`src/rtl/modport_stream_buffer.sv`:
```
// Two-entry skid buffer with occupancy/beat-count view tap; 1-cycle latency in->out.
// Backpressure: in_ready is registered from occupancy only, never from out_ready.
module modport_stream_buffer #(
    parameter int DATA_WIDTH  = 32,
    parameter int COUNT_WIDTH = 16
) (
    input  logic                   clk,
    input  logic                   rst,
    input  logic                   in_valid,
    input  logic [DATA_WIDTH-1:0]  in_data,
    output logic                   in_ready,
    output logic                   in_block,
    output logic                   out_valid,
    output logic [DATA_WIDTH-1:0]  out_data,
    input  logic                   out_ready,
    output logic                   out_block,
    output logic [1:0]             view_count,
    output logic [COUNT_WIDTH-1:0] view_beats
);

    typedef enum logic [1:0] {
        EMPTY = 2'd0,
        ONE   = 2'd1,
        FULL  = 2'd2
    } state_t;

    state_t                 state_q, state_d;
    logic [DATA_WIDTH-1:0]  m_q, m_d;
    logic [DATA_WIDTH-1:0]  s_q, s_d;
    logic [COUNT_WIDTH-1:0] beats_q, beats_d;
    logic                   in_ready_q, in_ready_d;
    logic                   in_block_q, in_block_d;
    logic                   out_valid_q, out_valid_d;
    logic                   out_block_q, out_block_d;
    logic                   push;
    logic                   pop;

    // Handshakes only look at registered flags, so no in->out combinational path.
    assign push = in_valid & in_ready_q;
    assign pop  = out_valid_q & out_ready;

    always_comb begin
        state_d = state_q;
        m_d     = m_q;
        s_d     = s_q;
        beats_d = beats_q;
        if (push) begin
            beats_d = beats_q + COUNT_WIDTH'(1);
        end
        case (state_q)
            EMPTY: begin
                if (push) begin
                    m_d     = in_data;
                    state_d = ONE;
                end
            end
            ONE: begin
                if (push && pop) begin
                    m_d = in_data;
                end else if (push) begin
                    s_d     = in_data;
                    state_d = FULL;
                end else if (pop) begin
                    state_d = EMPTY;
                end
            end
            FULL: begin
                if (pop) begin
                    m_d     = s_q;
                    state_d = ONE;
                end
            end
            default: state_d = EMPTY;
        endcase
        // Flags are precomputed from the next state so every output comes straight from a flop.
        in_ready_d  = (state_d != FULL);
        in_block_d  = (state_d == FULL);
        out_valid_d = (state_d != EMPTY);
        out_block_d = (state_d == EMPTY);
    end

    always_ff @(posedge clk or negedge rst) begin
        if (!rst) begin
            state_q     <= EMPTY;
            m_q         <= '0;
            s_q         <= '0;
            beats_q     <= '0;
            in_ready_q  <= 1'b1;
            in_block_q  <= 1'b0;
            out_valid_q <= 1'b0;
            out_block_q <= 1'b1;
        end else begin
            state_q     <= state_d;
            m_q         <= m_d;
            s_q         <= s_d;
            beats_q     <= beats_d;
            in_ready_q  <= in_ready_d;
            in_block_q  <= in_block_d;
            out_valid_q <= out_valid_d;
            out_block_q <= out_block_d;
        end
    end

    assign in_ready   = in_ready_q;
    assign in_block   = in_block_q;
    assign out_valid  = out_valid_q;
    assign out_block  = out_block_q;
    assign out_data   = m_q;
    assign view_count = state_q;
    assign view_beats = beats_q;

endmodule

```
`config.mk`:
```
export PLATFORM = ihp-sg13g2
export DESIGN_NAME = modport_stream_buffer
export DESIGN_NICKNAME = d
export VERILOG_FILES = /design/src/rtl/modport_stream_buffer.sv
export SDC_FILE = /design/constraint.sdc
export NUM_CORES = 1
export LEC_CHECK = 0
export BUFFER_PORTS_ARGS = -buffer_cell sg13g2_buf_2
export CAP_MARGIN = 25
export CORE_UTILIZATION = 55
export CTS_CLUSTER_SIZE = 4
export DETAILED_ROUTE_END_ITERATION = 10
export PLACE_DENSITY = 0.92
export REMOVE_ABC_BUFFERS = 1
export SYNTH_ARGS = -nofsm -noshare
export SYNTH_HDL_FRONTEND = slang
export SYNTH_SLANG_ARGS = --single-unit
export TNS_END_PERCENT = 100
```
`constraint.sdc`:
```
create_clock -name clk -period 2.8 [get_ports clk]
set_clock_uncertainty 0.2 [all_clocks]
set_input_delay 0.56 -clock clk [delete_from_list [all_inputs] [get_ports clk]]
set_output_delay 0.56 -clock clk [all_outputs]
set_load 0.03 [all_outputs]
```
* After elaboration in Yosys (flattened, before gate mapping)
Index checks and enable logic that the tools add are counted. Widths: inputs -> output; s select.
Word-level totals: register bits after elaboration 86, input port bits 36, output and inout port bits 54, word-level logic and storage cells 36
Operators by class: add/subtract/negate cells 1, equal/unequal tests 7, multiplexer cells 10, bitwise operators 3, reduce and logical (&&, ||, !) cells 7
Operators by type and width (number):
- $mux 32 | 3
- $pmux 32 s3 | 1
- $add 16x1->16 const B | 1
- $mux 2 | 5
- $ne 2x2->1 const B | 4
- $pmux 2 s3 | 1
- $eq 2x2->1 const B | 2
- $logic_not 2->1 | 2
- $reduce_and 4->1 | 1
- $reduce_and 3->1 | 1
- $reduce_bool 3->1 | 1
- $and 1x1->1 | 2
- $eq 2x1->1 const B | 1
- $reduce_bool 2->1 | 1
- $logic_and 1x1->1 | 1
- $not 1->1 | 1

* Depth between registers and ports, before layout
Gate-level depths: netlist of run 1.
depth after elaboration 6, depth in mapped cells 5, mapped depth without buffers 4

* Least setup slack after synthesis of run 1
OpenSTA, ideal clock, no wires.
path type input -> register, start point input in_valid, end point register s_q[10], library setup time 0.118 ns, arrival time 1.197 ns, required time 2.482 ns, path slack 1.285 ns, cell stages on the path 5, buffers on the path 2, path through nor2b_2 > nand4_1 > buf_2 > buf_4 > mux2_1
On the way: cells in the longest elaborated chain, start to end 4
RTL lines:
- start: declaration | RTL line 9 | input logic in_valid,
- $and 1x1->1 * | RTL line 39 | assign push = in_valid & in_ready_q;
- $logic_and 1x1->1 | RTL line 58 | if (push && pop) begin
- $not 1->1 (no line)
- $reduce_and 3->1 (no line) *
- end signal: assignment | RTL line 86 | s_q <= '0;
- end signal: assignment | RTL line 95 | s_q <= s_d;
- end: declaration | RTL line 29 | logic [DATA_WIDTH-1:0] s_q, s_d;
Mark *: on every way between the ends. The rest lies on a longest branch, timed or not. A chain may end at the register's enable or synchronous reset.

* Worst setup path in the final report of run 1
start point input in_valid, end point register m_q[19], in the netlist out_data[19]
On the way: cells in the longest elaborated chain, start to end 4, elaborated cells between the ends (all ways) 5, classes of those cells eq/ne: 2; bitwise: 1; reduce/logical: 2
RTL lines:
- $and 1x1->1 * | RTL line 39
- $logic_and 1x1->1 | RTL line 58
- $ne 2x2->1 (no line)
- $reduce_and 4->1 (no line) *
- end signal: assignment | RTL line 94 | m_q <= m_d;
- end: declaration | RTL line 28 | logic [DATA_WIDTH-1:0] m_q, m_d;
Marked as above.

==> results_dict.tcl, run 1 <==
set metrics [dict create \
    drt_iter0_drc 105 \
    antenna_found_initial 0 \
    area_growth_syn_to_layout_pct 19.57 \
    path_buf_inv 3 \
    nFillCells 495 \
    vias_per_cell 5.815 \
    row_count 28 \
    slew_headroom_pct 83.41 \
    cellPowerDensity_nw_per_um2 596.6 \
    endpoint "out_data[19]" \
    synth_top_area_share_pct 62.38 \
    start_util_pct 57.63 \
    die_y_um 145.2 \
    worstSkewPairLatency_ns 0.33 \
    htree_num_levels 4 \
    critPathMaxStageDelay_ns 0.23 \
    ctsLongestPathBuffers 2 \
    critPathTopFamily "buffers and inverters" \
    ys_warn_count 1 \
    synth_area_leaders "dfrbpq_1 (62%), mux2_1 (26%), xnor2_1 (2.6%)" \
    num_vias 2233 \
    clk_pin_slew_ns 0.03 \
    cts_made_buffers 17 \
    min_period_ns 1.712 \
    cp_cell_sequence "buf_2, nor2b_2, a22oi_1, nand2_2, buf_1, buf_1, mux2_1" \
    ff2ff_setup_slack_ns 1.20 \
    root_buffer "buf_4" \
    rsz0062_at_grt "false" \
    drtPass1Iterations 4 \
    worst_pin_slew_ns 0.4161 \
    netlist_area_sq_um 6675 \
    setup_viol_count_final 0 \
    post-cts-setup-buffers 0 \
    cts_tree "built" \
    synth-xor-area-share_pct 3.479 \
    postPlaceCellArea_sq_um 7530 \
    cts_resized 0 \
    grt_pass1_vias 2521 \
    period_share_pct 61.14 \
    synth-simple-area-share_pct 4.431 \
    dp.cells 356 \
    final_cells 384 \
    violations "max-fanout violations" \
    rr_startpoint "in_block" \
    drt_wl_total_mm 11.13 \
    die_area_sq_um 21070 \
    crit_top_cell "buf_1" \
    ff2ff_path_depth 6 \
    drv_fanout 1 \
    yosysTopAreaCell "dfrbpq_1" \
    grt_max_degree 17 \
    hpwl_mm 8.781 \
    ys_types 23 \
    coreArea_sq_um 11580 \
    finalHoldViolCount 0 \
    critical_path.startpoint_type "primary input" \
    cellLeakagePower_nw 286.0 \
    wl_metal3_mm 5.263 \
    path_max_fanout 8 \
    synth_comb_area_leader "multiplexers" \
    synth_compound_area_share_pct 0.8421 \
    arrival_ns 1.72 \
    startpoint "in_valid" \
    tapCellCount 0 \
    fmax_mhz 584.1 \
    clock_sinks 85 \
    routedWlPerCell_um 28.98 \
    drcViolationCount 0 \
    drive_gt1_share_pct 28.39 \
    ir_drop_uv 4637 \
    overflow 0 \
    synth_mux_area_share_pct 26.09 \
    drt-metal2-wl_mm 5.814 \
    port_buffers 89 \
    gp_congestion 0.5265 \
    crit_path_end_kind "flip-flop" \
    final_nets 411 \
    r2r_end "out_data[19]" \
    cpMaxStageDelayCell "buf_1" \
    path_class "in2reg" \
    ys_ff_latch 85 \
    critPathRequiredTime_ns 2.81 \
    outcome "complete, but fails checks" \
    netlist_instances 250 \
    crit_cells 7 \
    whs_path_depth 1 \
    fin_tns_setup_ns 0 \
    grt_first_pass_wirelength_mm 17.48 \
    p_total_mw 4.762 \
    design_area_sq_um 7982 \
    syn_avg_cell_area_sq_um 26.70 \
    fp.dieW_um 145.2 \
    postCtsHoldBufs 0 \
    io_pins 90 \
    drv_slew 0 \
    seq_area_frac_synth_pct 62.38 \
    grt_usage_pct 7.442 \
    drv_cap 0 \
    diodes 0 \
    antenna_left 0 \
    wl_metal4_um 50 \
    hold_path_class "reg2reg" \
]
power breakdown:
group	total (mW)	switching [mW]	internal, mW
logic	1.39	0.676	0.716
registers	2.62	0.214	2.41
clock network	0.747	0.305	0.442
cells by family after synthesis:
kind of cell	count (synthesis)
xor gates and xnor gates	16
AOI/OAI and AO/OA	6
and+or+nand+nor	31
muxes	96
buffers and inverters	16
DFF	85
sequential cells by signal (all words and copies together) (netlist names):
signal and count:
in_block 1, in_ready 1, out_block 1, out_data 32, out_valid 1, s_q 32, view_beats 16, view_count 1
cells in the final DEF (no fill, tap or decap):
cell      instances
buf_1            29
nor3_2            1
nand2_2           1
a22oi_1           1
nor2b_2           1
o21ai_1           3
nand4_1           5
buf_4             1
buf_2            89
nand2_1           5
buf_8            16
nand3_1           8
and2_1            2
mux2_1           96
xor2_1            4
nor2b_1           1
xnor2_1          12
nand2b_1          2
and3_1            2
a21oi_1           2
dfrbpq_1         85
nor2_1            3
inv_1            15
metrics by stage:
step	worst slack, ns	hold slack, ns	utilization (%)
after floorplan	0.03675	0.09898	-
after global placement	0.8289	0.06854	65.01
after detailed placement	0.7543	0.07210	65.01
after CTS	1.100	0.08151	68.91
after global routing	1.003	0.09183	68.91
final	1.088	0.07741	68.91
synthesized netlist by cell type:
| cell | n |
|---|---|
| buf_4 | 3 |
| a21oi_1 | 2 |
| nand3_1 | 8 |
| nor3_2 | 1 |
| nand2b_1 | 2 |
| mux2_1 | 96 |
| dfrbpq_1 | 85 |
| a22oi_1 | 1 |
| nand2_2 | 1 |
| nor2_1 | 3 |
| nand2_1 | 5 |
| xnor2_1 | 12 |
| nor2b_2 | 1 |
| buf_1 | 3 |
| and3_1 | 2 |
| nand4_1 | 5 |
| buf_8 | 3 |
| nor2b_1 | 1 |
| o21ai_1 | 3 |
| xor2_1 | 4 |
| and2_1 | 2 |
| inv_1 | 4 |
| buf_2 | 3 |
layer usage:
metal / track usage, % / part of all wire [%] / vias to the layer above
Metal1: - / - / 1214
Metal2: 17.75 / 52 / 1009
Metal3: 12.53 / 47 / 10
Metal4: 0.08692 / 0.45 / 0
Metal5: 0 / 0 / -
worst min path at each step:
| stage | end | slack [ns] | startpoint |
|---|---|---|---|
| finish | view_beats[15] | 0.08 | view_beats[15] |
| global route | view_beats[15] | 0.09 | view_beats[15] |
| CTS | view_beats[15] | 0.08 | view_beats[15] |
| detailed placement | view_beats[15] | 0.07 | view_beats[15] |
| global placement | view_beats[15] | 0.07 | view_beats[15] |
| floorplan | s_q[0] | 0.1 | s_q[0] |
area by class of cell:
type,instances,area (sq um),area share (%)
timing repair buffer,118,1018,12.75
inverter,4,21.77,0.2728
clock inverter,11,59.88,0.7502
sequential,85,4164,52.17
multi-input combinational,149,2326,29.14
clock buffer,17,391.9,4.910
No activity file was read; power rests on OpenSTA's default activity.
==> run 2, diff against run 1 <==
ABC_AREA = 1   (was unset)
CORE_UTILIZATION = 54   (was 55)
PLACE_DENSITY = 0.91   (was 0.92)
clock period = 1.6 ns   (was 2.8 ns; I/O delays follow)
==> results_dict.tcl, run 2 <==
set metrics [dict create \
    slew_headroom_pct 90.25 \
    post-cts-setup-buffers 0 \
    crit_path_end_kind "flip-flop" \
    outcome "complete, but fails checks" \
    die_y_um 145.6 \
    ys_ff_latch 85 \
    postPlaceCellArea_sq_um 7757 \
    final_common_cell "buf_2" \
    final_nets 605 \
    drcViolationCount 0 \
    final_cells 578 \
    netlist_instances 388 \
    synth_area_leaders "dfrbpq_1 (63%), a21oi_1 (9.3%), nor2_1 (7.4%)" \
    ff2ff_setup_slack_ns 0.16 \
    dp.cells 517 \
    root_buffer "buf_4" \
    drt-metal2-wl_mm 7.459 \
    multi_input_area_sq_um 2052 \
    drive_gt1_share_pct 22.32 \
    synth_common_cells "dfrbpq_1 (85), a21oi_1 (68), nor2_1 (67), nand2_1 (43), inv_1 (41)" \
    design_area_sq_um 8747 \
    wl_metal4_um 393 \
    setup_viol_count_final 0 \
    cts_tree "built" \
    grt_pass1_vias 3277 \
    cellLeakagePower_nw 250.8 \
    port_buffers 89 \
    fin_tns_setup_ns 0 \
    drv_cap 0 \
    htree_num_levels 4 \
    drt_iter0_drc 171 \
    fmax_mhz 692.8 \
    fp.dieW_um 145.6 \
    diodes 0 \
    drv_fanout 1 \
    wl_metal3_mm 5.376 \
    ys_types 17 \
    syn_avg_cell_area_sq_um 17.04 \
    clk_pin_slew_ns 0.04 \
    synth_top_area_share_pct 63.00 \
    ys_warn_count 1 \
    final_cell_mix "buf_2 (104), dfrbpq_1 (85), a21oi_1 (68)" \
    rr_startpoint "in_block" \
    overflow 0 \
    worst_pin_slew_ns 0.2446 \
    ir_drop_uv 7634 \
    nFillCells 477 \
    coreArea_sq_um 11630 \
    antenna_left 0 \
    io_pins 90 \
    grt_first_pass_wirelength_mm 21.27 \
    routedWlPerCell_um 22.90 \
    drv_slew 0 \
    ctsLongestPathBuffers 2 \
    period_share_pct 90.22 \
    clock_sinks 85 \
    hold_path_class "in2reg" \
    hpwl_mm 9.826 \
    vias_per_cell 5.467 \
    gp_congestion 0.5300 \
    min_from "in_valid" \
    holdPathEnd "view_beats[0]" \
    num_vias 3160 \
    start_util_pct 56.82 \
    drtPass1Iterations 4 \
    grt_max_degree 17 \
    yosysTopAreaCell "dfrbpq_1" \
    die_area_sq_um 21210 \
    ff2ff_path_depth 8 \
    r2r_end "out_data[0]" \
    area_growth_syn_to_layout_pct 32.34 \
    synth-main-ff-cell "dfrbpq_1" \
    finish.utilization_pct 75.19 \
    row_count 28 \
    antenna_found_initial 0 \
    worstSkewPairLatency_ns 0.33 \
    p_total_mw 7.699 \
    finalHoldViolCount 0 \
    critPathRequiredTime_ns 1.59 \
    tapCellCount 0 \
    drt_wl_total_mm 13.23 \
    cellPowerDensity_nw_per_um2 880.1 \
    min_period_ns 1.443 \
    seq_area_sq_um 4164 \
    grt_usage_pct 8.796 \
    netlist_area_sq_um 6610 \
    rsz0062_at_grt "false" \
    yosysMostFrequentCell "dfrbpq_1" \
    critical_path.startpoint_type "flip-flop" \
    cts_made_buffers 17 \
    whs_path_depth 4 \
    path_class "reg2reg" \
    arrival_ns 1.44 \
    path_max_fanout 8 \
    seq_area_frac_synth_pct 63.00 \
    violations "max-fanout violations" \
]
## run 2: power breakdown
group / internal [mW] / switching [mW]
logic: 0.763 / 1.36
clock network: 0.774 / 0.549
registers: 4.00 / 0.254
total: 5.53 / 2.16
## run 2: timing repair
action	4_1_cts	5_1_grt
hold endpoints to repair	31	4
gates resized for setup	0	0
hold buffers	31	2
endpoints found under the setup margin	0	1
## run 2: stage by stage
stage | hold slack [ns] | setup WS, ns
after floorplan | 0.06871 | -1.515
after global placement | 0.07838 | 0.01341
after detailed placement | 0.08417 | -0.04229
after CTS | 0.002209 | 0.1220
after global routing | 0.08851 | 0.004139
final | 0.08943 | 0.1565
## run 2: per-layer routing
| metal | part of all wire [%] | vias up | track usage (%) |
|---|---|---|---|
| Metal1 | - | 1679 | - |
| Metal2 | 56 | 1426 | 23.75 |
| Metal3 | 41 | 53 | 12.57 |
| Metal4 | 3.0 | 2 | 0.3040 |
| Metal5 | 0.038 | - | 0 |
## run 2: critical path: stages, from the launching register on
cell,delay (ns)
dfrbpq_1,0.21
inv_1,0.06
nor2_1,0.21
nand2b_1,0.11
nand2_1,0.09
buf_2,0.14
buf_2,0.15
nor2_1,0.05
a21oi_1,0.10
## run 2: kinds of logic (layout without fill, tap and decap cells)
kind of cell,count (synthesis),count (layout),share of synthesized area [%]
and+or+nand+nor,127,127,14.77
AOI/OAI and AO/OA,101,101,13.86
DFF,85,85,63.00
buffers and inverters,64,254,5.957
xor gates and xnor gates,11,11,2.416
## run 2: how the worst max path moves through the flow
stage / depth (start not counted) / slack [ns] / to / startpoint
2_1_floorplan: 6 / -1.52 / out_block / in_block
3_3_place_gp: 9 / 0.01 / view_beats[15] / in_valid
3_5_place_dp: 9 / -0.04 / view_beats[15] / in_valid
4_1_cts: 8 / 0.12 / view_beats[15] / view_beats[0]
5_1_grt: 9 / 0.004 / view_beats[14] / view_beats[0]
6_report: 8 / 0.16 / out_data[0] / in_block
## run 2: final cells by class
cell class / instances / area share (%)
inverter: 42 / 2.676
sequential: 85 / 47.60
multi-input combinational: 239 / 23.46
clock inverter: 11 / 0.6845
timing repair buffer: 184 / 21.10
clock buffer: 17 / 4.480
==> run 3, diff against run 2 <==
PLACE_DENSITY = 0.82   (was 0.91)
==> results_dict.tcl, run 3 (same netlist as run 2, synthesis figures left out) <==
set metrics [dict create \
    outcome "complete, but fails checks" \
    violations "max-fanout violations" \
    fin_tns_setup_ns 0 \
    htree_num_levels 4 \
    r2r_end "view_beats[15]" \
    drtPass1Iterations 4 \
    setup_viol_count_final 0 \
    rsz0062_at_grt "true" \
    path_class "reg2reg" \
    vias_per_cell 5.343 \
    antenna_left 0 \
    drcViolationCount 0 \
    start_util_pct 56.82 \
    arrival_ns 1.53 \
    critPathRequiredTime_ns 1.61 \
    design_area_sq_um 8754 \
    io_pins 90 \
    seq_area_sq_um 4171 \
    drt_wl_total_mm 12.49 \
    critPathMaxStageDelay_ns 0.19 \
    hpwl_mm 9.525 \
    clk_pin_slew_ns 0.04 \
    drt_iter0_drc 105 \
    port_buffers 89 \
    num_vias 3088 \
    grt_max_degree 17 \
    final_nets 605 \
    drive_gt1_share_pct 22.49 \
    p_total_mw 7.686 \
    crit_cells 9 \
    multi_input_area_sq_um 2056 \
    period_share_pct 95.05 \
    row_count 28 \
    startpoint "in_ready" \
    crit_path_end_kind "flip-flop" \
    area_growth_syn_to_layout_pct 32.45 \
    hold_path_class "in2async" \
    drv_fanout 1 \
    grt_usage_pct 8.204 \
    final_common_cell "buf_2" \
    ff2ff_path_depth 9 \
    slew_headroom_pct 91.11 \
    worst_pin_slew_ns 0.2229 \
    postPlaceCellArea_sq_um 7760 \
    critPathTopFamily "simple AND/OR/NAND/NOR gates" \
    holdWs_ns 0.02086 \
    ctsLongestPathBuffers 2 \
    fp.dieW_um 145.6 \
    endpoint "view_beats[15]" \
    overflow 0 \
    ff2ff_setup_slack_ns 0.08 \
    root_buffer "buf_4" \
    cpMaxStageDelayCell "dfrbpq_2" \
    worstSkewPairLatency_ns 0.33 \
    nFillCells 509 \
    routedWlPerCell_um 21.62 \
    drv_slew 0 \
    coreArea_sq_um 11630 \
    gp_congestion 0.5055 \
    cellPowerDensity_nw_per_um2 878.0 \
    min_period_ns 1.521 \
    grt_first_pass_wirelength_mm 19.81 \
    drv_cap 0 \
    cp_cell_sequence "inv_4, nand3_1, nor2_2, nand4_1, nor3_2, nand4_1, buf_2, nor3_2, xnor2_1" \
    critical_path.startpoint_type "flip-flop" \
    cts_tree "built" \
    path_max_fanout 3 \
    final_cell_mix "buf_2 (101), dfrbpq_1 (81), a21oi_1 (68)" \
    fmax_mhz 657.5 \
    grt_pass1_vias 3078 \
    tapCellCount 0 \
    finalHoldViolCount 0 \
    ir_drop_uv 8601 \
    die_area_sq_um 21210 \
    clock_sinks 85 \
    diodes 0 \
    die_y_um 145.6 \
    cellLeakagePower_nw 245.3 \
    cts_made_buffers 17 \
    antenna_found_initial 0 \
    path_buf_inv 2 \
    rr_startpoint "in_ready" \
]
-- run 3: cell count changes in the layout (fill, tap and decap cells not counted), moves of 2 or more --
cell / before / now
buf_1: 44 / 49
dfrbpq_1: 85 / 81
dfrbpq_2: 0 / 4
buf_2: 104 / 101
buf_4: 4 / 1
buf_8: 16 / 18
-- run 3: stage by stage --
stage               worst slack [ns]  std cells  util (%)
floorplan                     -1.515        366         -
global placement             0.01409        517     66.70
detailed placement          -0.04398        517     66.70
CTS                          0.04413        577     75.08
global route                -0.01885        578     75.25
finish                       0.07918        578     75.25
-- run 3: how the worst min path moves through the flow --
| stage | end | cells after the start | slack (ns) | startpoint |
|---|---|---|---|---|
| 2_1_floorplan | s_q[31] | 2 | 0.07 | s_q[31] |
| 4_1_cts | view_beats[3] | 1 | 0.02 | rst |
| 6_report | view_beats[1] | 1 | 0.02 | rst |
| 3_5_place_dp | s_q[31] | 2 | 0.08 | s_q[31] |
| 3_3_place_gp | s_q[20] | 2 | 0.08 | s_q[20] |
| 5_1_grt | view_beats[1] | 1 | 0.01 | rst |
-- run 3: final cells by class --
type | instances | share of cell area (%)
clock inverter | 11 | 0.6839
sequential | 85 | 47.65
multi-input combinational | 239 | 23.48
inverter | 42 | 2.674
clock buffer | 17 | 4.477
timing repair buffer | 184 | 21.04
-- run 3: per-layer routing --
layer | global-route usage, % | wire, um
Metal5 | 0 | 22
Metal4 | 0 | 289
Metal3 | 10.79 | 4747
Metal2 | 23.66 | 7435
-- run 3: what timing repair did --
action / CTS / global route
setup buffers: 0 / 1
endpoints found under the hold margin: 32 / 0
hold buffers: 32 / 0
gates resized for setup: 0 / 6
setup endpoints to repair: 0 / 17
-- run 3: report_power, final --
group	internal [mW]	switching (mW)	total [mW]
Clock	0.774	0.553	1.33
Combinational	0.776	1.33	2.11
Sequential	4.01	0.245	4.25
